Note: the PDK is modified. The flow below ran on IHP SG13G2 with a modified .lib file, in which the cells' delays, pin capacitances and power were randomly rescaled. The results are therefore not those of the original IHP SG13G2. The other PDK files (.lef, .gds, wire RC) are unchanged.

## config.mk

```make
export PLATFORM = ihp-sg13g2
export DESIGN_NAME = led_trail_pwm
export DESIGN_NICKNAME = d
export VERILOG_FILES = /design/src/rtl/led_trail_pkg.sv /design/src/rtl/trail_channel.sv /design/src/rtl/led_trail_pwm.sv
export SDC_FILE = /design/constraint.sdc
export NUM_CORES = 1
export LEC_CHECK = 0
export BUFFER_PORTS_ARGS = -buffer_cell sg13g2_buf_2
export CAP_MARGIN = 0
export CORE_MARGIN = 35
export CORE_UTILIZATION = 35
export DETAILED_ROUTE_END_ITERATION = 8
export HOLD_SLACK_MARGIN = 0.05
export LIB_FILES = /design/modified/sg13g2_stdcell_typ_1p20V_25C.lib
export REMOVE_ABC_BUFFERS = 1
export SETUP_SLACK_MARGIN = 0.1
export SKIP_LAST_GASP = 1
export SLEW_MARGIN = 20
export SYNTH_ARGS = -nofsm -noshare
export SYNTH_HDL_FRONTEND = slang
export SYNTH_HIERARCHICAL = 1
export SYNTH_SLANG_ARGS = --single-unit
export TNS_END_PERCENT = 20
```

## constraint.sdc

```tcl
create_clock -name clk -period 2.05 [get_ports clk]
set_clock_uncertainty 0.05 [all_clocks]
set_input_delay 0.1025 -clock clk [delete_from_list [all_inputs] [get_ports clk]]
set_output_delay 0.1025 -clock clk [all_outputs]
set_load 0.02 [all_outputs]
```

## src/rtl/led_trail_pkg.sv

```systemverilog
// led_trail_pkg: shared constants and helpers for the LED comet-tail PWM block.
//
// Contents:
//   NUM_LEDS      - number of LED channels driven by led_trail_pwm
//   full_scale()  - all-ones brightness level for a given PWM width
//   sat_sub()     - subtract that clamps at zero instead of wrapping
//   gamma_curve() - square-law brightness mapping, (lvl*lvl) >> bits
//
// All helpers work on 32-bit values. Callers truncate the result to their own
// width, which limits PWM widths to 16 bits so the square fits in 32 bits.
package led_trail_pkg;

    localparam int NUM_LEDS = 8;

    function automatic logic [31:0] full_scale(input int bits);
        return (32'd1 << bits) - 32'd1;
    endfunction

    function automatic logic [31:0] sat_sub(input logic [31:0] a, input logic [31:0] b);
        return (a > b) ? (a - b) : 32'd0;
    endfunction

    // The product is formed at twice the level width and the low half is dropped.
    function automatic logic [31:0] gamma_curve(input logic [31:0] lvl, input int bits);
        return (lvl * lvl) >> bits;
    endfunction

endpackage

```

## src/rtl/trail_channel.sv

```systemverilog
// trail_channel: one LED of the comet tail.
//
// Holds the brightness level of a single LED. A load sets the level to full
// scale, and a decay tick steps it down toward zero. The level is compared
// against the shared PWM counter to give a registered LED drive bit.
//
// Optional feature: define LED_TRAIL_GAMMA_EN to pass the level through a
// square-law curve before the compare. Without it, duty equals the level.
//
// Ports:
//   clk      in  1         system clock
//   reset    in  1         synchronous active-low reset
//   load     in  1         LED lit by the game this cycle; wins over tick
//   tick     in  1         decay tick from the shared prescaler
//   pwm_cnt  in  PWM_BITS  shared free-running PWM counter
//   led      out 1         registered, PWM-dimmed LED drive
module trail_channel
    import led_trail_pkg::*;
#(
    parameter int PWM_BITS   = 8,
    parameter int DECAY_STEP = 32
) (
    input  logic                clk,
    input  logic                reset,
    input  logic                load,
    input  logic                tick,
    input  logic [PWM_BITS-1:0] pwm_cnt,
    output logic                led
);

    logic [PWM_BITS-1:0] lvl;
    logic [PWM_BITS-1:0] duty;

    always_comb begin
`ifdef LED_TRAIL_GAMMA_EN
        duty = PWM_BITS'(gamma_curve(32'(lvl), PWM_BITS));
`else
        duty = lvl;
`endif
    end

    always_ff @(posedge clk) begin
        if (!reset) begin
            lvl <= '0;
            led <= 1'b0;
        end else begin
            if (load) begin
                lvl <= PWM_BITS'(full_scale(PWM_BITS));
            end else if (tick) begin
                lvl <= PWM_BITS'(sat_sub(32'(lvl), 32'(DECAY_STEP)));
            end
            // A strict compare keeps duty 0 dark and full scale lit 2^N-1 of 2^N cycles.
            led <= load | (duty > pwm_cnt);
        end
    end

endmodule

```

## src/rtl/led_trail_pwm.sv

```systemverilog
// led_trail_pwm: fading "comet tail" driver for the scanning-lights game.
//
// Takes the game's LED vector and drives the board LEDs. An LED lit by the game
// is shown at full brightness. After the scanner moves on, that LED fades out
// in DECAY_STEP steps, with one step every DECAY_DIV enabled cycles. The fade
// is rendered by a shared free-running PWM counter.
//
// Optional feature: LED_TRAIL_GAMMA_EN selects a square-law brightness curve
// in each channel. Latency and reset behaviour do not change with this build.
//
// Ports:
//   clk       in  1         system clock
//   reset     in  1         synchronous active-low reset
//   enable    in  1         game enable; gates only the decay prescaler
//   leds_in   in  NUM_LEDS  LED vector from the game
//   leds_out  out NUM_LEDS  registered PWM-dimmed LED drive
module led_trail_pwm
    import led_trail_pkg::*;
#(
    parameter int PWM_BITS   = 8,
    parameter int DECAY_DIV  = 50000,
    parameter int DECAY_STEP = 32
) (
    input  logic                clk,
    input  logic                reset,
    input  logic                enable,
    input  logic [NUM_LEDS-1:0] leds_in,
    output logic [NUM_LEDS-1:0] leds_out
);

    localparam int DIV_W = (DECAY_DIV > 1) ? $clog2(DECAY_DIV) : 1;

    logic [PWM_BITS-1:0] pwm_cnt;
    logic [DIV_W-1:0]    div_cnt;
    logic                tick;

    // The PWM counter keeps running while enable is low, so frozen levels stay visible.
    always_ff @(posedge clk) begin
        if (!reset) begin
            pwm_cnt <= '0;
        end else begin
            pwm_cnt <= pwm_cnt + 1'b1;
        end
    end

    assign tick = enable && (div_cnt == DIV_W'(DECAY_DIV - 1));

    always_ff @(posedge clk) begin
        if (!reset) begin
            div_cnt <= '0;
        end else if (enable) begin
            div_cnt <= tick ? '0 : div_cnt + 1'b1;
        end
    end

    for (genvar i = 0; i < NUM_LEDS; i++) begin : g_ch
        trail_channel #(
            .PWM_BITS  (PWM_BITS),
            .DECAY_STEP(DECAY_STEP)
        ) u_ch (
            .clk    (clk),
            .reset  (reset),
            .load   (leds_in[i]),
            .tick   (tick),
            .pwm_cnt(pwm_cnt),
            .led    (leds_out[i])
        );
    end

endmodule

```

## ihp-sg13g2_excerpts/config.mk

```make
# Excerpt of ihp-sg13g2/config.mk
# A value set with ?= is a default, which the design's own settings replace.
export DONT_USE_CELLS += \
sg13g2_lgcp_1 \
sg13g2_sighold \
sg13g2_slgcp_1 \
sg13g2_dfrbp_2
export IO_PLACER_V ?= Metal2
export IO_PLACER_H ?= Metal3
export MIN_ROUTING_LAYER    ?= Metal2
export MAX_ROUTING_LAYER    ?= Metal5
```

## ihp-sg13g2_excerpts/tech.lef

```lef
# Excerpt of ihp-sg13g2/lef/sg13g2_tech.lef
LAYER Metal1
  TYPE ROUTING ;
  DIRECTION HORIZONTAL ;
  PITCH 0.42 ;
  WIDTH 0.16 ;
END Metal1
LAYER Metal2
  TYPE ROUTING ;
  DIRECTION VERTICAL ;
  PITCH 0.48 ;
  WIDTH 0.20 ;
END Metal2
LAYER Metal3
  TYPE ROUTING ;
  DIRECTION HORIZONTAL ;
  PITCH 0.42 ;
  WIDTH 0.20 ;
END Metal3
LAYER Metal4
  TYPE ROUTING ;
  DIRECTION VERTICAL ;
  PITCH 0.48 ;
  WIDTH 0.20 ;
END Metal4
LAYER Metal5
  TYPE ROUTING ;
  DIRECTION HORIZONTAL ;
  PITCH 0.42 ;
  WIDTH 0.20 ;
END Metal5
# Excerpt of ihp-sg13g2/lef/sg13g2_stdcell.lef
SITE CoreSite
  CLASS CORE ;
  SIZE 0.48 BY 3.78 ;
END CoreSite
```

## ihp-sg13g2_excerpts/setRC.tcl

```tcl
# Excerpt of ihp-sg13g2/setRC.tcl
# Resistance in kohm and capacitance in pF, per um of wire. Final timing uses extracted values instead.
set_layer_rc -layer Metal2 -resistance 2.53519E-03 -capacitance 1.69121E-04
set_layer_rc -layer Metal3 -resistance 1.54329E-03 -capacitance 1.82832E-04
set_layer_rc -layer Metal4 -resistance 6.31424E-04 -capacitance 1.66454E-04
set_layer_rc -layer Metal5 -resistance 6.84051E-04 -capacitance 8.57431E-05
set_wire_rc -signal -resistance 2.07259E-03 -capacitance 1.73072E-04
set_wire_rc -clock -resistance 2.48603E-03 -capacitance 1.44812E-04
```

## ihp-sg13g2_excerpts/modified/cells.lib

```liberty
/* modified .lib (not the original values) */
/* An excerpt, not the whole library; the values are the modified ones that the flow read. It holds,
   for a selection of cell families, the type with the most total area after synthesis of run 1.
   Some cells of the worst setup path after layout of run 1 are included. Delay tables are given for
   some arcs of that path, cut to the rows and columns near its slews and loads. Further tables are
   examples, with their first few index points only. Other cells, attributes and tables are omitted.
   */
/* /design/modified/sg13g2_stdcell_typ_1p20V_25C.lib (modified) */
library (sg13g2_stdcell_typ_1p20V_25C) {
  delay_model : table_lookup;
  capacitive_load_unit (1,pf);
  leakage_power_unit : "1pW";
  time_unit : "1ns";
  voltage_unit : "1V";
  nom_voltage : 1.2;
  power_lut_template (POWER_7x7ds1) {
    variable_1 : input_transition_time;
    variable_2 : total_output_net_capacitance;
  }
  lu_table_template (TIMING_DELAY_7x7ds1) {
    variable_1 : input_net_transition;
    variable_2 : total_output_net_capacitance;
  }
  power_lut_template (passive_POWER_7x1ds1) {
    variable_1 : input_transition_time;
  }
  cell (sg13g2_a21oi_1) {
    area : 9.072;
    cell_leakage_power : 133.938;
    pin (Y) {
      direction : "output";
      function : "!((A1*A2)+B1)";
      max_capacitance : 0.3;
      timing () {
        related_pin : "A2";
        timing_sense : negative_unate;
        timing_type : combinational;
        cell_fall (TIMING_DELAY_7x7ds1) {
          index_1 ("0.0186, 0.0966, 0.174");
          index_2 ("0.001, 0.0234, 0.039");
          values ( \
            "0.0476618, 0.150685, 0.220456", \
            "0.0790525, 0.191385, 0.261735", \
            "0.0996869, 0.226636, 0.299818" \
          );
        }
      }
      internal_power () {
        related_pin : "B1";
        rise_power (POWER_7x7ds1) {
          index_1 ("0.0186, 0.0966, 0.174");
          index_2 ("0.001, 0.0234");
          values ( \
            "0.00377017, 0.0045224", \
            "0.00367024, 0.00410402", \
            "0.00392914, 0.00397532" \
          );
        }
      }
    }
    pin (A1) {
      direction : "input";
      capacitance : 0.00382768;
    }
    pin (A2) {
      direction : "input";
      capacitance : 0.00387285;
    }
    pin (B1) {
      direction : "input";
      capacitance : 0.00365543;
    }
  }
  cell (sg13g2_and2_1) {
    area : 9.072;
    cell_leakage_power : 151.371;
    pin (X) {
      direction : "output";
      function : "(A*B)";
      max_capacitance : 0.3;
      timing () {
        related_pin : "A";
        timing_sense : positive_unate;
        timing_type : combinational;
        cell_rise (TIMING_DELAY_7x7ds1) {
          index_1 ("0.0186, 0.0966, 0.174");
          index_2 ("0.001, 0.0234, 0.039");
          values ( \
            "0.0563529, 0.11482, 0.151967", \
            "0.0837141, 0.143008, 0.180091", \
            "0.101669, 0.161666, 0.198941" \
          );
        }
      }
    }
    pin (A) {
      direction : "input";
      capacitance : 0.00266969;
    }
    pin (B) {
      direction : "input";
      capacitance : 0.00266293;
    }
  }
  cell (sg13g2_buf_1) {
    area : 7.2576;
    cell_leakage_power : 89.3568;
    pin (X) {
      direction : "output";
      function : "A";
      max_capacitance : 0.3;
    }
    pin (A) {
      direction : "input";
      capacitance : 0.00255763;
    }
  }
  cell (sg13g2_buf_2) {
    area : 9.072;
    pin (X) {
      direction : "output";
      function : "A";
      max_capacitance : 0.6;
      timing () {
        related_pin : "A";
        timing_sense : positive_unate;
        timing_type : combinational;
        cell_rise (TIMING_DELAY_7x7ds1) {
          index_1 ("0.174, 0.3294");
          index_2 ("0.001, 0.0468");
          values ( \
            "0.12362, 0.19995", \
            "0.160432, 0.241203" \
          );
        }
      }
    }
    pin (A) {
      direction : "input";
      capacitance : 0.00295976;
    }
  }
  cell (sg13g2_dfrbpq_1) {
    area : 48.9888;
    cell_leakage_power : 459.464;
    pin (Q) {
      direction : "output";
      function : "IQ";
      max_capacitance : 0.3;
      timing () {
        related_pin : "CLK";
        timing_sense : non_unate;
        timing_type : rising_edge;
        cell_fall (TIMING_DELAY_7x7ds1) {
          index_1 ("0.0186, 0.0966, 0.174");
          index_2 ("0.001, 0.0234, 0.039, 0.0648");
          values ( \
            "0.131142, 0.17775, 0.207171, 0.25573", \
            "0.16311, 0.209825, 0.239363, 0.287896", \
            "0.1846, 0.231291, 0.260796, 0.309314" \
          );
        }
      }
    }
    pin (CLK) {
      direction : "input";
      capacitance : 0.00285277;
      internal_power () {
        rise_power (passive_POWER_7x1ds1) {
          index_1 ("0.0186, 0.0966, 0.174");
          values ( \
            "0.0164597, 0.0158841, 0.0159235" \
          );
        }
      }
    }
    pin (D) {
      direction : "input";
      capacitance : 0.00146221;
    }
    pin (RESET_B) {
      direction : "input";
      capacitance : 0.00523926;
    }
    ff (IQ,IQN) {
      clear : "RESET_B'";
      clocked_on : "CLK";
      next_state : "D";
    }
  }
  cell (sg13g2_inv_1) {
    area : 5.4432;
    cell_leakage_power : 93.2447;
    pin (Y) {
      direction : "output";
      function : "!(A)";
      max_capacitance : 0.3;
      timing () {
        related_pin : "A";
        timing_sense : negative_unate;
        timing_type : combinational;
        cell_rise (TIMING_DELAY_7x7ds1) {
          index_1 ("0.0186, 0.0966, 0.174");
          index_2 ("0.001, 0.0234, 0.039");
          values ( \
            "0.0203591, 0.0840479, 0.126856", \
            "0.0394351, 0.126105, 0.170619", \
            "0.0489647, 0.15942, 0.209125" \
          );
        }
      }
    }
    pin (A) {
      direction : "input";
      capacitance : 0.00387106;
    }
  }
  cell (sg13g2_mux2_1) {
    area : 18.144;
    cell_leakage_power : 362.118;
    pin (X) {
      direction : "output";
      function : "(!S*A0)+(S*A1)";
      max_capacitance : 0.3;
      timing () {
        related_pin : "A0";
        timing_sense : positive_unate;
        timing_type : combinational;
        cell_rise (TIMING_DELAY_7x7ds1) {
          index_1 ("0.0186, 0.0966, 0.174");
          index_2 ("0.001, 0.0234, 0.039");
          values ( \
            "0.0886492, 0.167891, 0.2177", \
            "0.128499, 0.208114, 0.258031", \
            "0.155616, 0.236233, 0.286311" \
          );
        }
      }
    }
    pin (A0) {
      direction : "input";
      capacitance : 0.00350349;
    }
    pin (A1) {
      direction : "input";
      capacitance : 0.00363461;
    }
    pin (S) {
      direction : "input";
      capacitance : 0.00636339;
    }
  }
  cell (sg13g2_nand2b_1) {
    area : 9.072;
    cell_leakage_power : 196.786;
    pin (Y) {
      direction : "output";
      function : "!(!A_N*B)";
      max_capacitance : 0.3;
      timing () {
        related_pin : "B";
        timing_sense : negative_unate;
        timing_type : combinational;
        cell_fall (TIMING_DELAY_7x7ds1) {
          index_1 ("0.0186, 0.0966, 0.174");
          index_2 ("0.001, 0.0234");
          values ( \
            "0.0533761, 0.186833", \
            "0.0862484, 0.236832", \
            "0.106351, 0.280352" \
          );
        }
      }
    }
    pin (A_N) {
      direction : "input";
      capacitance : 0.00289241;
    }
    pin (B) {
      direction : "input";
      capacitance : 0.00390273;
    }
  }
  cell (sg13g2_nor2b_1) {
    area : 9.072;
    cell_leakage_power : 96.3909;
    pin (Y) {
      direction : "output";
      function : "!(A+!B_N)";
      max_capacitance : 0.3;
      timing () {
        related_pin : "B_N";
        timing_sense : positive_unate;
        timing_type : combinational;
        cell_rise (TIMING_DELAY_7x7ds1) {
          index_1 ("0.0186, 0.0966, 0.174, 0.3294");
          index_2 ("0.001, 0.0234");
          values ( \
            "0.0618259, 0.174751", \
            "0.0906689, 0.203807", \
            "0.109211, 0.222504", \
            "0.135588, 0.249566" \
          );
        }
      }
      internal_power () {
        related_pin : "B_N";
        rise_power (POWER_7x7ds1) {
          index_1 ("0.0186, 0.0966");
          index_2 ("0.001, 0.0234");
          values ( \
            "0.0059812, 0.00621048", \
            "0.00584463, 0.00613811" \
          );
        }
      }
    }
    pin (A) {
      direction : "input";
      capacitance : 0.00368358;
    }
    pin (B_N) {
      direction : "input";
      capacitance : 0.00285507;
    }
  }
  cell (sg13g2_o21ai_1) {
    area : 9.072;
    cell_leakage_power : 111.443;
    pin (Y) {
      direction : "output";
      function : "!((A1+A2)*B1)";
      max_capacitance : 0.3;
      timing () {
        related_pin : "A2";
        timing_sense : negative_unate;
        timing_type : combinational;
        cell_rise (TIMING_DELAY_7x7ds1) {
          index_1 ("0.0966, 0.174, 0.3294");
          index_2 ("0.001, 0.0234, 0.039");
          values ( \
            "0.0641651, 0.183954, 0.262593", \
            "0.0792357, 0.20936, 0.288319", \
            "0.100978, 0.256589, 0.3402" \
          );
        }
      }
    }
    pin (A1) {
      direction : "input";
      capacitance : 0.00424815;
    }
    pin (A2) {
      direction : "input";
      capacitance : 0.00420916;
    }
    pin (B1) {
      direction : "input";
      capacitance : 0.00404413;
    }
  }
  cell (sg13g2_or2_1) {
    area : 9.072;
    cell_leakage_power : 85.0223;
    pin (X) {
      direction : "output";
      function : "(A+B)";
      max_capacitance : 0.3;
      timing () {
        related_pin : "A";
        timing_sense : positive_unate;
        timing_type : combinational;
        cell_rise (TIMING_DELAY_7x7ds1) {
          index_1 ("0.0186, 0.0966");
          index_2 ("0.001, 0.0234, 0.039");
          values ( \
            "0.079477, 0.172501, 0.233741", \
            "0.131878, 0.225639, 0.286955" \
          );
        }
      }
    }
    pin (A) {
      direction : "input";
      capacitance : 0.0033575;
    }
    pin (B) {
      direction : "input";
      capacitance : 0.00312408;
    }
  }
  cell (sg13g2_tiehi) {
    area : 7.2576;
    cell_leakage_power : 85.9378;
    pin (L_HI) {
      direction : "output";
      function : "1";
    }
  }
  cell (sg13g2_xnor2_1) {
    area : 14.5152;
    cell_leakage_power : 165.552;
    pin (Y) {
      direction : "output";
      function : "!(A^B)";
      max_capacitance : 0.3;
      timing () {
        related_pin : "A";
        timing_sense : non_unate;
        timing_type : combinational;
        cell_rise (TIMING_DELAY_7x7ds1) {
          index_1 ("0.0186, 0.0966");
          index_2 ("0.001, 0.0234, 0.039");
          values ( \
            "0.0571159, 0.195736, 0.290164", \
            "0.0860347, 0.229512, 0.324323" \
          );
        }
      }
    }
    pin (A) {
      direction : "input";
      capacitance : 0.0053407;
    }
    pin (B) {
      direction : "input";
      capacitance : 0.00483389;
    }
  }
}
```

(results with the modified .lib)
---- Word-level counts from Yosys, hierarchy flattened ----
Index checks and enable logic that the tools add are counted.
word-level totals
  register bits ........................... 96
  input bits .............................. 11
  output and inout port bits .............. 8
operators by class
  $add $sub $neg .......................... 10
  order comparisons ....................... 16
  equal/unequal tests ..................... 1
  muxes and demuxes ....................... 25
  bitwise gates (word level) .............. 8
  reduce and logical (&&, ||, !) cells .... 9
operators with widths
  cell                                                           number
  two-way mux 8 bit                                              24
  greater-than comparator 8 x 6 -> 1 bit, second input constant  8
  greater-than comparator 8 bit                                  8
  subtractor 8 x 6 -> 8 bit, second input constant               8
  adder 16 x 1 -> 16 bit, second input constant                  1
  == test 16 bit, second input constant                          1
  two-way mux 16 bit                                             1
  nonzero test 2 bit                                             8
  adder 8 x 1 -> 8 bit, second input constant                    1
  bitwise OR 1 bit                                               8
  logical AND 1 bit                                              1

---- Depth between registers and ports, before layout ----
Gate-level depths: netlist of run 1.
  depth in word-level cells ............... 4
  depth in mapped cells ................... 7

---- Cells and area by module ----
The synthesis of run 1 kept the hierarchy.
modules (own cells, without submodules)
  module         instances  cells an instance  area each (µm²)  seq. area each (µm²)
  trail_channel  8          37                 529.8            244.9
  led_trail_pwm  1          123                2,166.4          1,175.7

---- Worst setup path after synthesis of run 1 ----
OpenSTA, ideal clock, no wires.
  kind .................................... register to register
  start point ............................. register div_cnt[11]
  end point ............................... register g_ch[0].u_ch.lvl[6]
  setup time .............................. 100 ps
  arrival ................................. 1,882 ps
  path slack .............................. 18 ps
  stages on the path, launching flop included .. 8
  buffers on the path ..................... 0
  path through ............................ dfrbpq_1 nor4_1 nand3_1 nor4_1 nor2b_1 mux2_1 o21ai_1 inv_1
on the way
  longest elaborated chain between the ends .. 3
ends and longest elaborated chain
  what                          RTL line             text
  from (decl)                   led_trail_pwm.sv:34  logic [DIV_W-1:0] div_cnt;
  from (signal assigned)        led_trail_pwm.sv:52  div_cnt <= tick ? '0 : div_cnt + 1'b1;
  == test 16 bit                led_trail_pwm.sv:46  assign tick = enable && (div_cnt == DIV_W'(DECAY_DIV - 1));
  logical AND 1 bit             led_trail_pwm.sv:46
  via tick                      led_trail_pwm.sv:35  logic tick;
  nonzero test 2 bit (no line)  --
  to (signal assigned)          trail_channel.sv:48  lvl <= PWM_BITS'(full_scale(PWM_BITS));
  to (signal assigned)          trail_channel.sv:50  lvl <= PWM_BITS'(sat_sub(32'(lvl), 32'(DECAY_STEP)));
  to (decl)                     trail_channel.sv:31  logic [PWM_BITS-1:0] lvl;
The timed path passes the listed nets, and every way through them passes these cells.
A chain may end at the register's enable or synchronous reset.

---- Final worst setup path of run 1 ----
  start point ............................. register div_cnt[11]
  end point ............................... register g_ch[1].u_ch.lvl[3]
on the way
  longest elaborated chain between the ends .. 3
ends and longest elaborated chain
  what                          RTL line
  == test 16 bit                led_trail_pwm.sv:46
  logical AND 1 bit             led_trail_pwm.sv:46
  via tick                      led_trail_pwm.sv:35
  nonzero test 2 bit (no line)  --
  to (signal assigned)          trail_channel.sv:48
  to (signal assigned)          trail_channel.sv:50
  to (decl)                     trail_channel.sv:31
The timed path passes the listed nets, and every way through them passes these cells.

---- Cells and area after synthesis of run 1, for the excerpt's cell types ----
instances and area
  cell type                      number  total area (µm²)
  dfrbpq_1                       64      3,135.3
  nor2b_1                        41      372.0
  a21oi_1                        40      362.9
  o21ai_1                        33      299.4
  nand2b_1                       24      217.7
  xnor2_1                        14      203.2
  inv_1                          37      201.4
  mux2_1                         9       163.3
  or2_1                          8       72.6
  tiehi                          9       65.3
  buf_1                          3       21.8
  and2_1                         2       18.1
  types not in the excerpt (10)  135     1,271.9
  all cells                      419     6,404.8

---- Slew, load and delay along the final worst setup path of run 1 ----
Loads are pin plus wire capacitance. Wire resistance can move a delay away from a plain table lookup.
launch
  kind .................................... register to register
  launch clock arrival .................... 0.3621 ns
arc by arc
  cell type  pins    edge in and out  wire delay to the input (ns)  slew at the input (ns)  output load (pF)  cell delay (ns)
  dfrbpq_1   CLK->Q  rise->fall       0.0000                        0.0332                  0.0255            0.1876
  nor4_1     A->Y    fall->rise       0.0001                        0.0713                  0.0048            0.1533
  nand3_1    B->Y    rise->fall       0.0000                        0.1269                  0.0133            0.2369
  nor4_1     C->Y    fall->rise       0.0002                        0.1957                  0.0184            0.3087
  buf_2      A->X    rise->rise       0.0002                        0.3160                  0.0465            0.2358
  nor2b_1    B_N->Y  rise->rise       0.0016                        0.1104                  0.0174            0.1768
  nand2b_1   B->Y    rise->fall       0.0001                        0.1373                  0.0106            0.1664
  o21ai_1    A2->Y   fall->rise       0.0001                        0.1179                  0.0054            0.0924
  a21oi_1    A2->Y   rise->fall       0.0000                        0.0730                  0.0036            0.0821
at the end point
  arrival ................................. 2.0046 ns
  required time ........................... 2.2607 ns
  path slack .............................. 0.2562 ns

(results with the modified .lib)
==> results of run 1 <==
[cells in the final DEF, fill, tap and decap left out]
cell	count
or2_1	8
and4_1	1
nand2b_2	8
nor4_1	9
nand3_1	14
nand2_1	15
buf_1	20
dlygate4sd3_1	10
xnor2_1	14
and2_1	2
buf_2	21
dfrbpq_1	64
nor2b_1	41
nand4_1	16
buf_4	1
buf_8	16
nand2b_1	24
nor2_1	38
a21oi_1	40
tiehi	64
xor2_1	8
nor3_1	25
o21ai_1	33
inv_1	37
or4_1	1
mux2_1	9
[power by group]
group / switching, W / total (W) / internal, W
combinational: 0.000101 / 0.000211 / 0.000110
clock: 0.000358 / 0.000943 / 0.000584
sequential: 0.0000446 / 0.00265 / 0.00261
total: 0.000504 / 0.00381 / 0.00330
[area by class of cell]
type                       count  area, um2
tie                           64      464.5
inverter                      37      201.4
multi-input combinational    306       2981
sequential                    64       3135
timing repair buffer          51      499.0
clock buffer                  17      391.9
fill                        1118      10170
[tightest hold or removal path, cell delays in order (launching register included)]
cell      delay (ns)
dfrbpq_1        0.16
o21ai_1         0.03
a21oi_1         0.05
[worst min path at each step]
stage                                       from                           endpoint  slack (ns)
2_1_floorplan                              reset  g_ch[0].u_ch/duty[6]$_SDFFE_PN0P_        0.13
3_3_place_gp   g_ch[5].u_ch/duty[3]$_SDFFE_PN0P_  g_ch[5].u_ch/duty[3]$_SDFFE_PN0P_        0.22
3_5_place_dp   g_ch[5].u_ch/duty[3]$_SDFFE_PN0P_  g_ch[5].u_ch/duty[3]$_SDFFE_PN0P_        0.22
4_1_cts        g_ch[5].u_ch/duty[3]$_SDFFE_PN0P_  g_ch[5].u_ch/duty[3]$_SDFFE_PN0P_        0.23
5_1_grt        g_ch[4].u_ch/duty[3]$_SDFFE_PN0P_  g_ch[4].u_ch/duty[3]$_SDFFE_PN0P_        0.24
6_report       g_ch[4].u_ch/duty[3]$_SDFFE_PN0P_  g_ch[4].u_ch/duty[3]$_SDFFE_PN0P_        0.22
[logic make-up (layout without fill, tap and decap cells)]
group | count (synthesis) | in the layout | share of synthesized area [%]
mux | 9 | 9 | 2.550
simple gates | 202 | 202 | 28.67
other cells | 9 | 64 | 1.020
compound gates | 73 | 73 | 10.34
buf+inv | 40 | 105 | 3.484
xor+xnor | 22 | 22 | 4.986
flops | 64 | 64 | 48.95
[sequential cells by signal, summed over array words and instances (netlist names)]
register,count
g_ch.u_ch/led,8
pwm_cnt,8
g_ch.u_ch/duty,32
div_cnt,16
[through the flow]
stage          utilization (%)  cell area, um2
3_5_place_dp             39.89            7118
6_report                 43.00            7673
3_3_place_gp             39.89            7118
2_1_floorplan                -            6782
4_1_cts                  43.00            7673
5_1_grt                  43.00            7673
[layer usage]
metal   track usage [%]  wire [um]  up-vias
Metal3            5.480       4481       72
Metal5                0          0        -
Metal2            9.246       5889     1284
Metal1                -          -     1635
Metal4                0        283        0
==> impl_metrics.yaml, run 1 <==
outcome:
  status: "finished with violations"
  violations: "fanout limit"
clock_tree:
  cts_setup_buffers: 0
  cts_tree: "done"
  cts_root_buffer: "buf_4"
  clk_latency_ns: 0.36
  hold_buffers: 10
  cts_buffers: 17
  clk_path_buf_depth: 2
  ctsHtreeMaxLevel: 4
  cts.clk_slew.worst_paths_ns: 0.03
  post_cts_resize_count: 0
  clock_sinks: 64
pwr:
  power.leakage_nw: 932.4
  total_power_w: 0.003807
  p_per_area_nw_per_um2: 496.1
  peakVddDrop_uv: 6651
logic_synthesis:
  seq_area_frac_synth_pct: 48.95
  ys_types: 22
  synth_area_leaders: "dfrbpq_1, nor2b_1, a21oi_1"
  syn-instance-count: 419
  synth_flop_cell: "dfrbpq_1"
  ys_warn_count: 11
  synth_common_cells: "dfrbpq_1, nor2b_1, a21oi_1, nor2_1, inv_1"
  yosys.area.top_type: "dfrbpq_1"
  syn-cell-area_um2: 6405
  ys_ff_latch: 64
  yosysMostFrequentCell: "dfrbpq_1"
  syn_area_per_cell_um2: 15.29
  synth_top_area_share_pct: 48.95
grt:
  grt_pass1_vias: 2992
  grt_use_total_pct: 3.584
  antenna_found_initial: 0
  grt_pass1_wl_um: 17790
  grt_overflow: 0
  grt_start_max_net_pins: 17
place:
  port_buffers: 18
  gp_congestion: 0.4796
  dp_hpwl_um: 8186
  place_inst: 512
  preCtsSetupSlack_ns: 0.2636
setup_path:
  crit_end: "g_ch[1].u_ch/duty[3]$_SDFFE_PN0P_"
  cpLargestDelayFamily: "simple AND/OR/NAND/NOR gates"
  cp_slowest_stage_delay_ns: 0.31
  critPathLaunchType: "flop"
  cpMostUsedCell: "nor4_1"
  critPathKind: "reg -> reg"
  path_max_fanout: 8
  timing.rr.end: "g_ch[1].u_ch/duty[3]$_SDFFE_PN0P_"
  timing.rr.start: "div_cnt[11]$_SDFFE_PN0P_"
  ff2ff_path_depth: 8
  crit_path_top_delay_cell: "nor4_1"
  arrival_ns: 2.00
  rrSetupSlack_ns: 0.26
  cp.depth: 8
  critPathLaunch: "div_cnt[11]$_SDFFE_PN0P_"
  cp.required_ns: 2.26
  cp_cell_sequence: "nor4_1 > nand3_1 > nor4_1 > buf_2 > nor2b_1 > nand2b_1 > o21ai_1 > a21oi_1"
  endpoint_kind: "flop"
  crit_buf_inv: 1
finish:
  diodes: 0
  drive_above_1_share_pct: 8.534
  syn_to_final_growth_pct: 19.80
  fin_nets: 552
  final-instance-count-excl-fill: 539
die:
  io_pins: 19
  rows: 35
  die_x_um: 205.3
  taps: 0
  dieArea_um2: 42140
  die_y_um: 205.3
  initial_core_util_pct: 35.89
  design.core.area_um2: 17840
sta:
  setup_tns_ns: 0
  worst_slew_pin_slew_ns: 0.5831
  fin_crit_sh_pct: 87.50
  hold_viol: 0
  fin_ws_ns: 0.2562
  worst_hold_slack_ns: 0.2240
  slew_viol_final: 0
  clock.fmax_mhz: 557.5
  drv_fanout: 1
  rsz0062_at_grt: "no"
  slew_headroom_pct: 76.74
  finalSetupViolCount: 0
  min_period_ns: 1.794
detailed_routing:
  drcViolationCount: 0
  drt_iter0_drc: 148
  num_vias: 2991
  wl_um: 10650
  wl_per_cell_um: 19.77
  dr.pass1.iters: 4
  antenna_left: 0
  viasPerCell: 5.549
hold_path:
  hold_path.class: "reg -> reg"
  holdPathStages: 2
job:
  drv_cap: 0
Power figures use the tool's default switching activity.
==> run 2: changes to the inputs <==
--- a/config.mk
+++ b/config.mk
@@ -7,13 +7,16 @@
 export LEC_CHECK = 0
 export BUFFER_PORTS_ARGS = -buffer_cell sg13g2_buf_2
 export CAP_MARGIN = 0
-export CORE_MARGIN = 35
+export CELL_PAD_IN_SITES_DETAIL_PLACEMENT = 0
+export CELL_PAD_IN_SITES_GLOBAL_PLACEMENT = 1
 export CORE_UTILIZATION = 35
 export DETAILED_ROUTE_END_ITERATION = 8
 export HOLD_SLACK_MARGIN = 0.05
 export LIB_FILES = /design/modified/sg13g2_stdcell_typ_1p20V_25C.lib
+export PLACE_DENSITY_LB_ADDON = 0.1
 export REMOVE_ABC_BUFFERS = 1
 export SETUP_SLACK_MARGIN = 0.1
+export SKIP_CTS_REPAIR_TIMING = 1
 export SKIP_LAST_GASP = 1
 export SLEW_MARGIN = 20
 export SYNTH_ARGS = -nofsm -noshare
(results with the modified .lib)
==> impl_metrics.yaml, run 2 (same netlist as run 1, synthesis figures left out) <==
clock_tree:
  clk_latency_ns: 0.37
  cts_tree: "done"
  cts.clk_slew.worst_paths_ns: 0.03
  clock_sinks: 64
  cts_root_buffer: "buf_4"
  clk_path_buf_depth: 2
  ctsHtreeMaxLevel: 4
  cts_buffers: 17
grt:
  grt_pass1_wl_um: 17370
  grt_pass1_vias: 2945
  grt_overflow: 0
  grt_start_max_net_pins: 17
  grt_use_total_pct: 5.261
  antenna_found_initial: 0
pwr:
  p_clk_share_pct: 24.8
  sequentialPowerShare_pct: 69.7
  p_switching_w: 0.0005037
  p_int_w: 0.003302
  switching_share_pct: 13.23
  power.leakage_nw: 928.8
  p_per_area_nw_per_um2: 496.2
  peakVddDrop_uv: 6922
  comb_power_share_pct: 5.5
setup_path:
  critPathKind: "reg -> reg"
  critPathLaunchType: "flop"
  arrival_ns: 1.95
  ff2ff_path_depth: 9
  endpoint_kind: "flop"
  cp_slowest_stage_delay_ns: 0.21
  timing.rr.start: "div_cnt[11]$_SDFFE_PN0P_"
  cpMostUsedCell: "nor4_1"
  rrSetupSlack_ns: 0.31
  cp_cell_sequence: "nor4_1 > nand3_1 > nor4_1 > buf_2 > buf_1 > nor2b_1 > nand2b_1 > o21ai_1 > a21oi_1"
  crit_path_top_delay_cell: "nand3_1"
  cp.required_ns: 2.27
  cpLargestDelayFamily: "simple AND/OR/NAND/NOR gates"
  timing.rr.end: "g_ch[5].u_ch/duty[3]$_SDFFE_PN0P_"
  cp.depth: 9
  path_max_fanout: 8
  crit_buf_inv: 2
sta:
  setup_tns_ns: 0
  slew_headroom_pct: 76.24
  finalSetupViolCount: 0
  worst_slew_pin_slew_ns: 0.5958
  hold_viol: 0
  rsz0062_at_grt: "no"
  drv_fanout: 1
  worst_hold_slack_ns: 0.2277
  clock.fmax_mhz: 575.7
  slew_viol_final: 0
  fin_crit_sh_pct: 84.73
  min_period_ns: 1.737
detailed_routing:
  metal4_length_um: 97
  antenna_left: 0
  viasPerCell: 5.356
  wl_metal3_um: 4491
  num_vias: 2887
  dr.max_layer_used: "Metal4"
  wl_per_cell_um: 19.28
  wl_um: 10390
  drt_iter0_drc: 121
  wl_metal2_um: 5803
  dr.pass1.iters: 4
  drcViolationCount: 0
outcome:
  violations: "fanout limit"
  status: "finished with violations"
job:
  drv_cap: 0
place:
  gp_congestion: 0.4553
  dp_hpwl_um: 7877
  port_buffers: 18
finish:
  layout_common_cells: "dfrbpq_1, tiehi, nor2b_1"
  drive_above_1_share_pct: 8.349
  num-fill-cells: 1137
  diodes: 0
  syn_to_final_growth_pct: 19.77
  fin_nets: 552
  largest_reg_flops: 32
die:
  io_pins: 19
  die_x_um: 170.3
  taps: 0
  rows: 35
  die_y_um: 170.3
  design.core.area_um2: 17840
  dieArea_um2: 28990
  initial_core_util_pct: 35.89
hold_path:
  hold_end: "g_ch[2].u_ch/duty[3]$_SDFFE_PN0P_"
  holdPathStages: 2
  hold_path.class: "reg -> reg"
  hp-start: "g_ch[2].u_ch/duty[3]$_SDFFE_PN0P_"
==> run 2: per-stage QoR <==
stage	cell area [um2]	total power, W	instances	util [%]	worst slack [ns]
final	7671	0.003807	539	42.99	0.3130
after global routing	7671	0.003932	539	42.99	0.2051
after CTS	7508	0.003828	529	42.07	0.3189
after detailed placement	7116	0.002877	512	39.88	0.3225
after global placement	7116	0.002875	512	39.88	0.3422
after floorplan	6782	0.002813	471	-	0.01840
==> run 2: worst max path at each step <==
stage                             startpoint                           endpoint  slack (ns)
floorplan           div_cnt[11]$_SDFFE_PN0P_  g_ch[0].u_ch/duty[6]$_SDFFE_PN0P_        0.02
global placement    div_cnt[11]$_SDFFE_PN0P_  g_ch[6].u_ch/duty[6]$_SDFFE_PN0P_        0.34
detailed placement  div_cnt[11]$_SDFFE_PN0P_  g_ch[5].u_ch/duty[3]$_SDFFE_PN0P_        0.32
CTS                 div_cnt[11]$_SDFFE_PN0P_  g_ch[5].u_ch/duty[3]$_SDFFE_PN0P_        0.32
global route        div_cnt[11]$_SDFFE_PN0P_  g_ch[6].u_ch/duty[3]$_SDFFE_PN0P_        0.21
finish              div_cnt[11]$_SDFFE_PN0P_  g_ch[5].u_ch/duty[3]$_SDFFE_PN0P_        0.31
==> run 2: worst register-to-register path: cells and delay by family (launching register included) <==
family,cells,stage delay [ns]
AOI/OAI and AO/OA,2,0.16
buffers and inverters,2,0.36
DFF,1,0.19
and+or+nand+nor,5,0.89
==> run 2: final cells by class <==
class / count / area [um2] / area share [%]
clock buffers: 17 / 391.9 / 5.109
inverters: 37 / 201.4 / 2.625
multi-input cells: 306 / 2981 / 38.86
flip-flops and latches: 64 / 3135 / 40.87
tie cells: 64 / 464.5 / 6.055
repair buffers: 51 / 497.1 / 6.481
==> run 2: routing by layer <==
layer	track usage (%)	up-vias
Metal4	0	0
Metal5	0	-
Metal3	8.203	29
Metal1	-	1634
Metal2	13.40	1224
==> run 2: power by group through the flow <==
stage                     logic (W)  registers (W)  clock network [W]
after CTS                  0.000200        0.00265           0.000976
final                      0.000210        0.00265           0.000945
after detailed placement   0.000199        0.00268                  0
after global routing       0.000234        0.00266            0.00104
after floorplan            0.000135        0.00268                  0
after global placement     0.000198        0.00268                  0
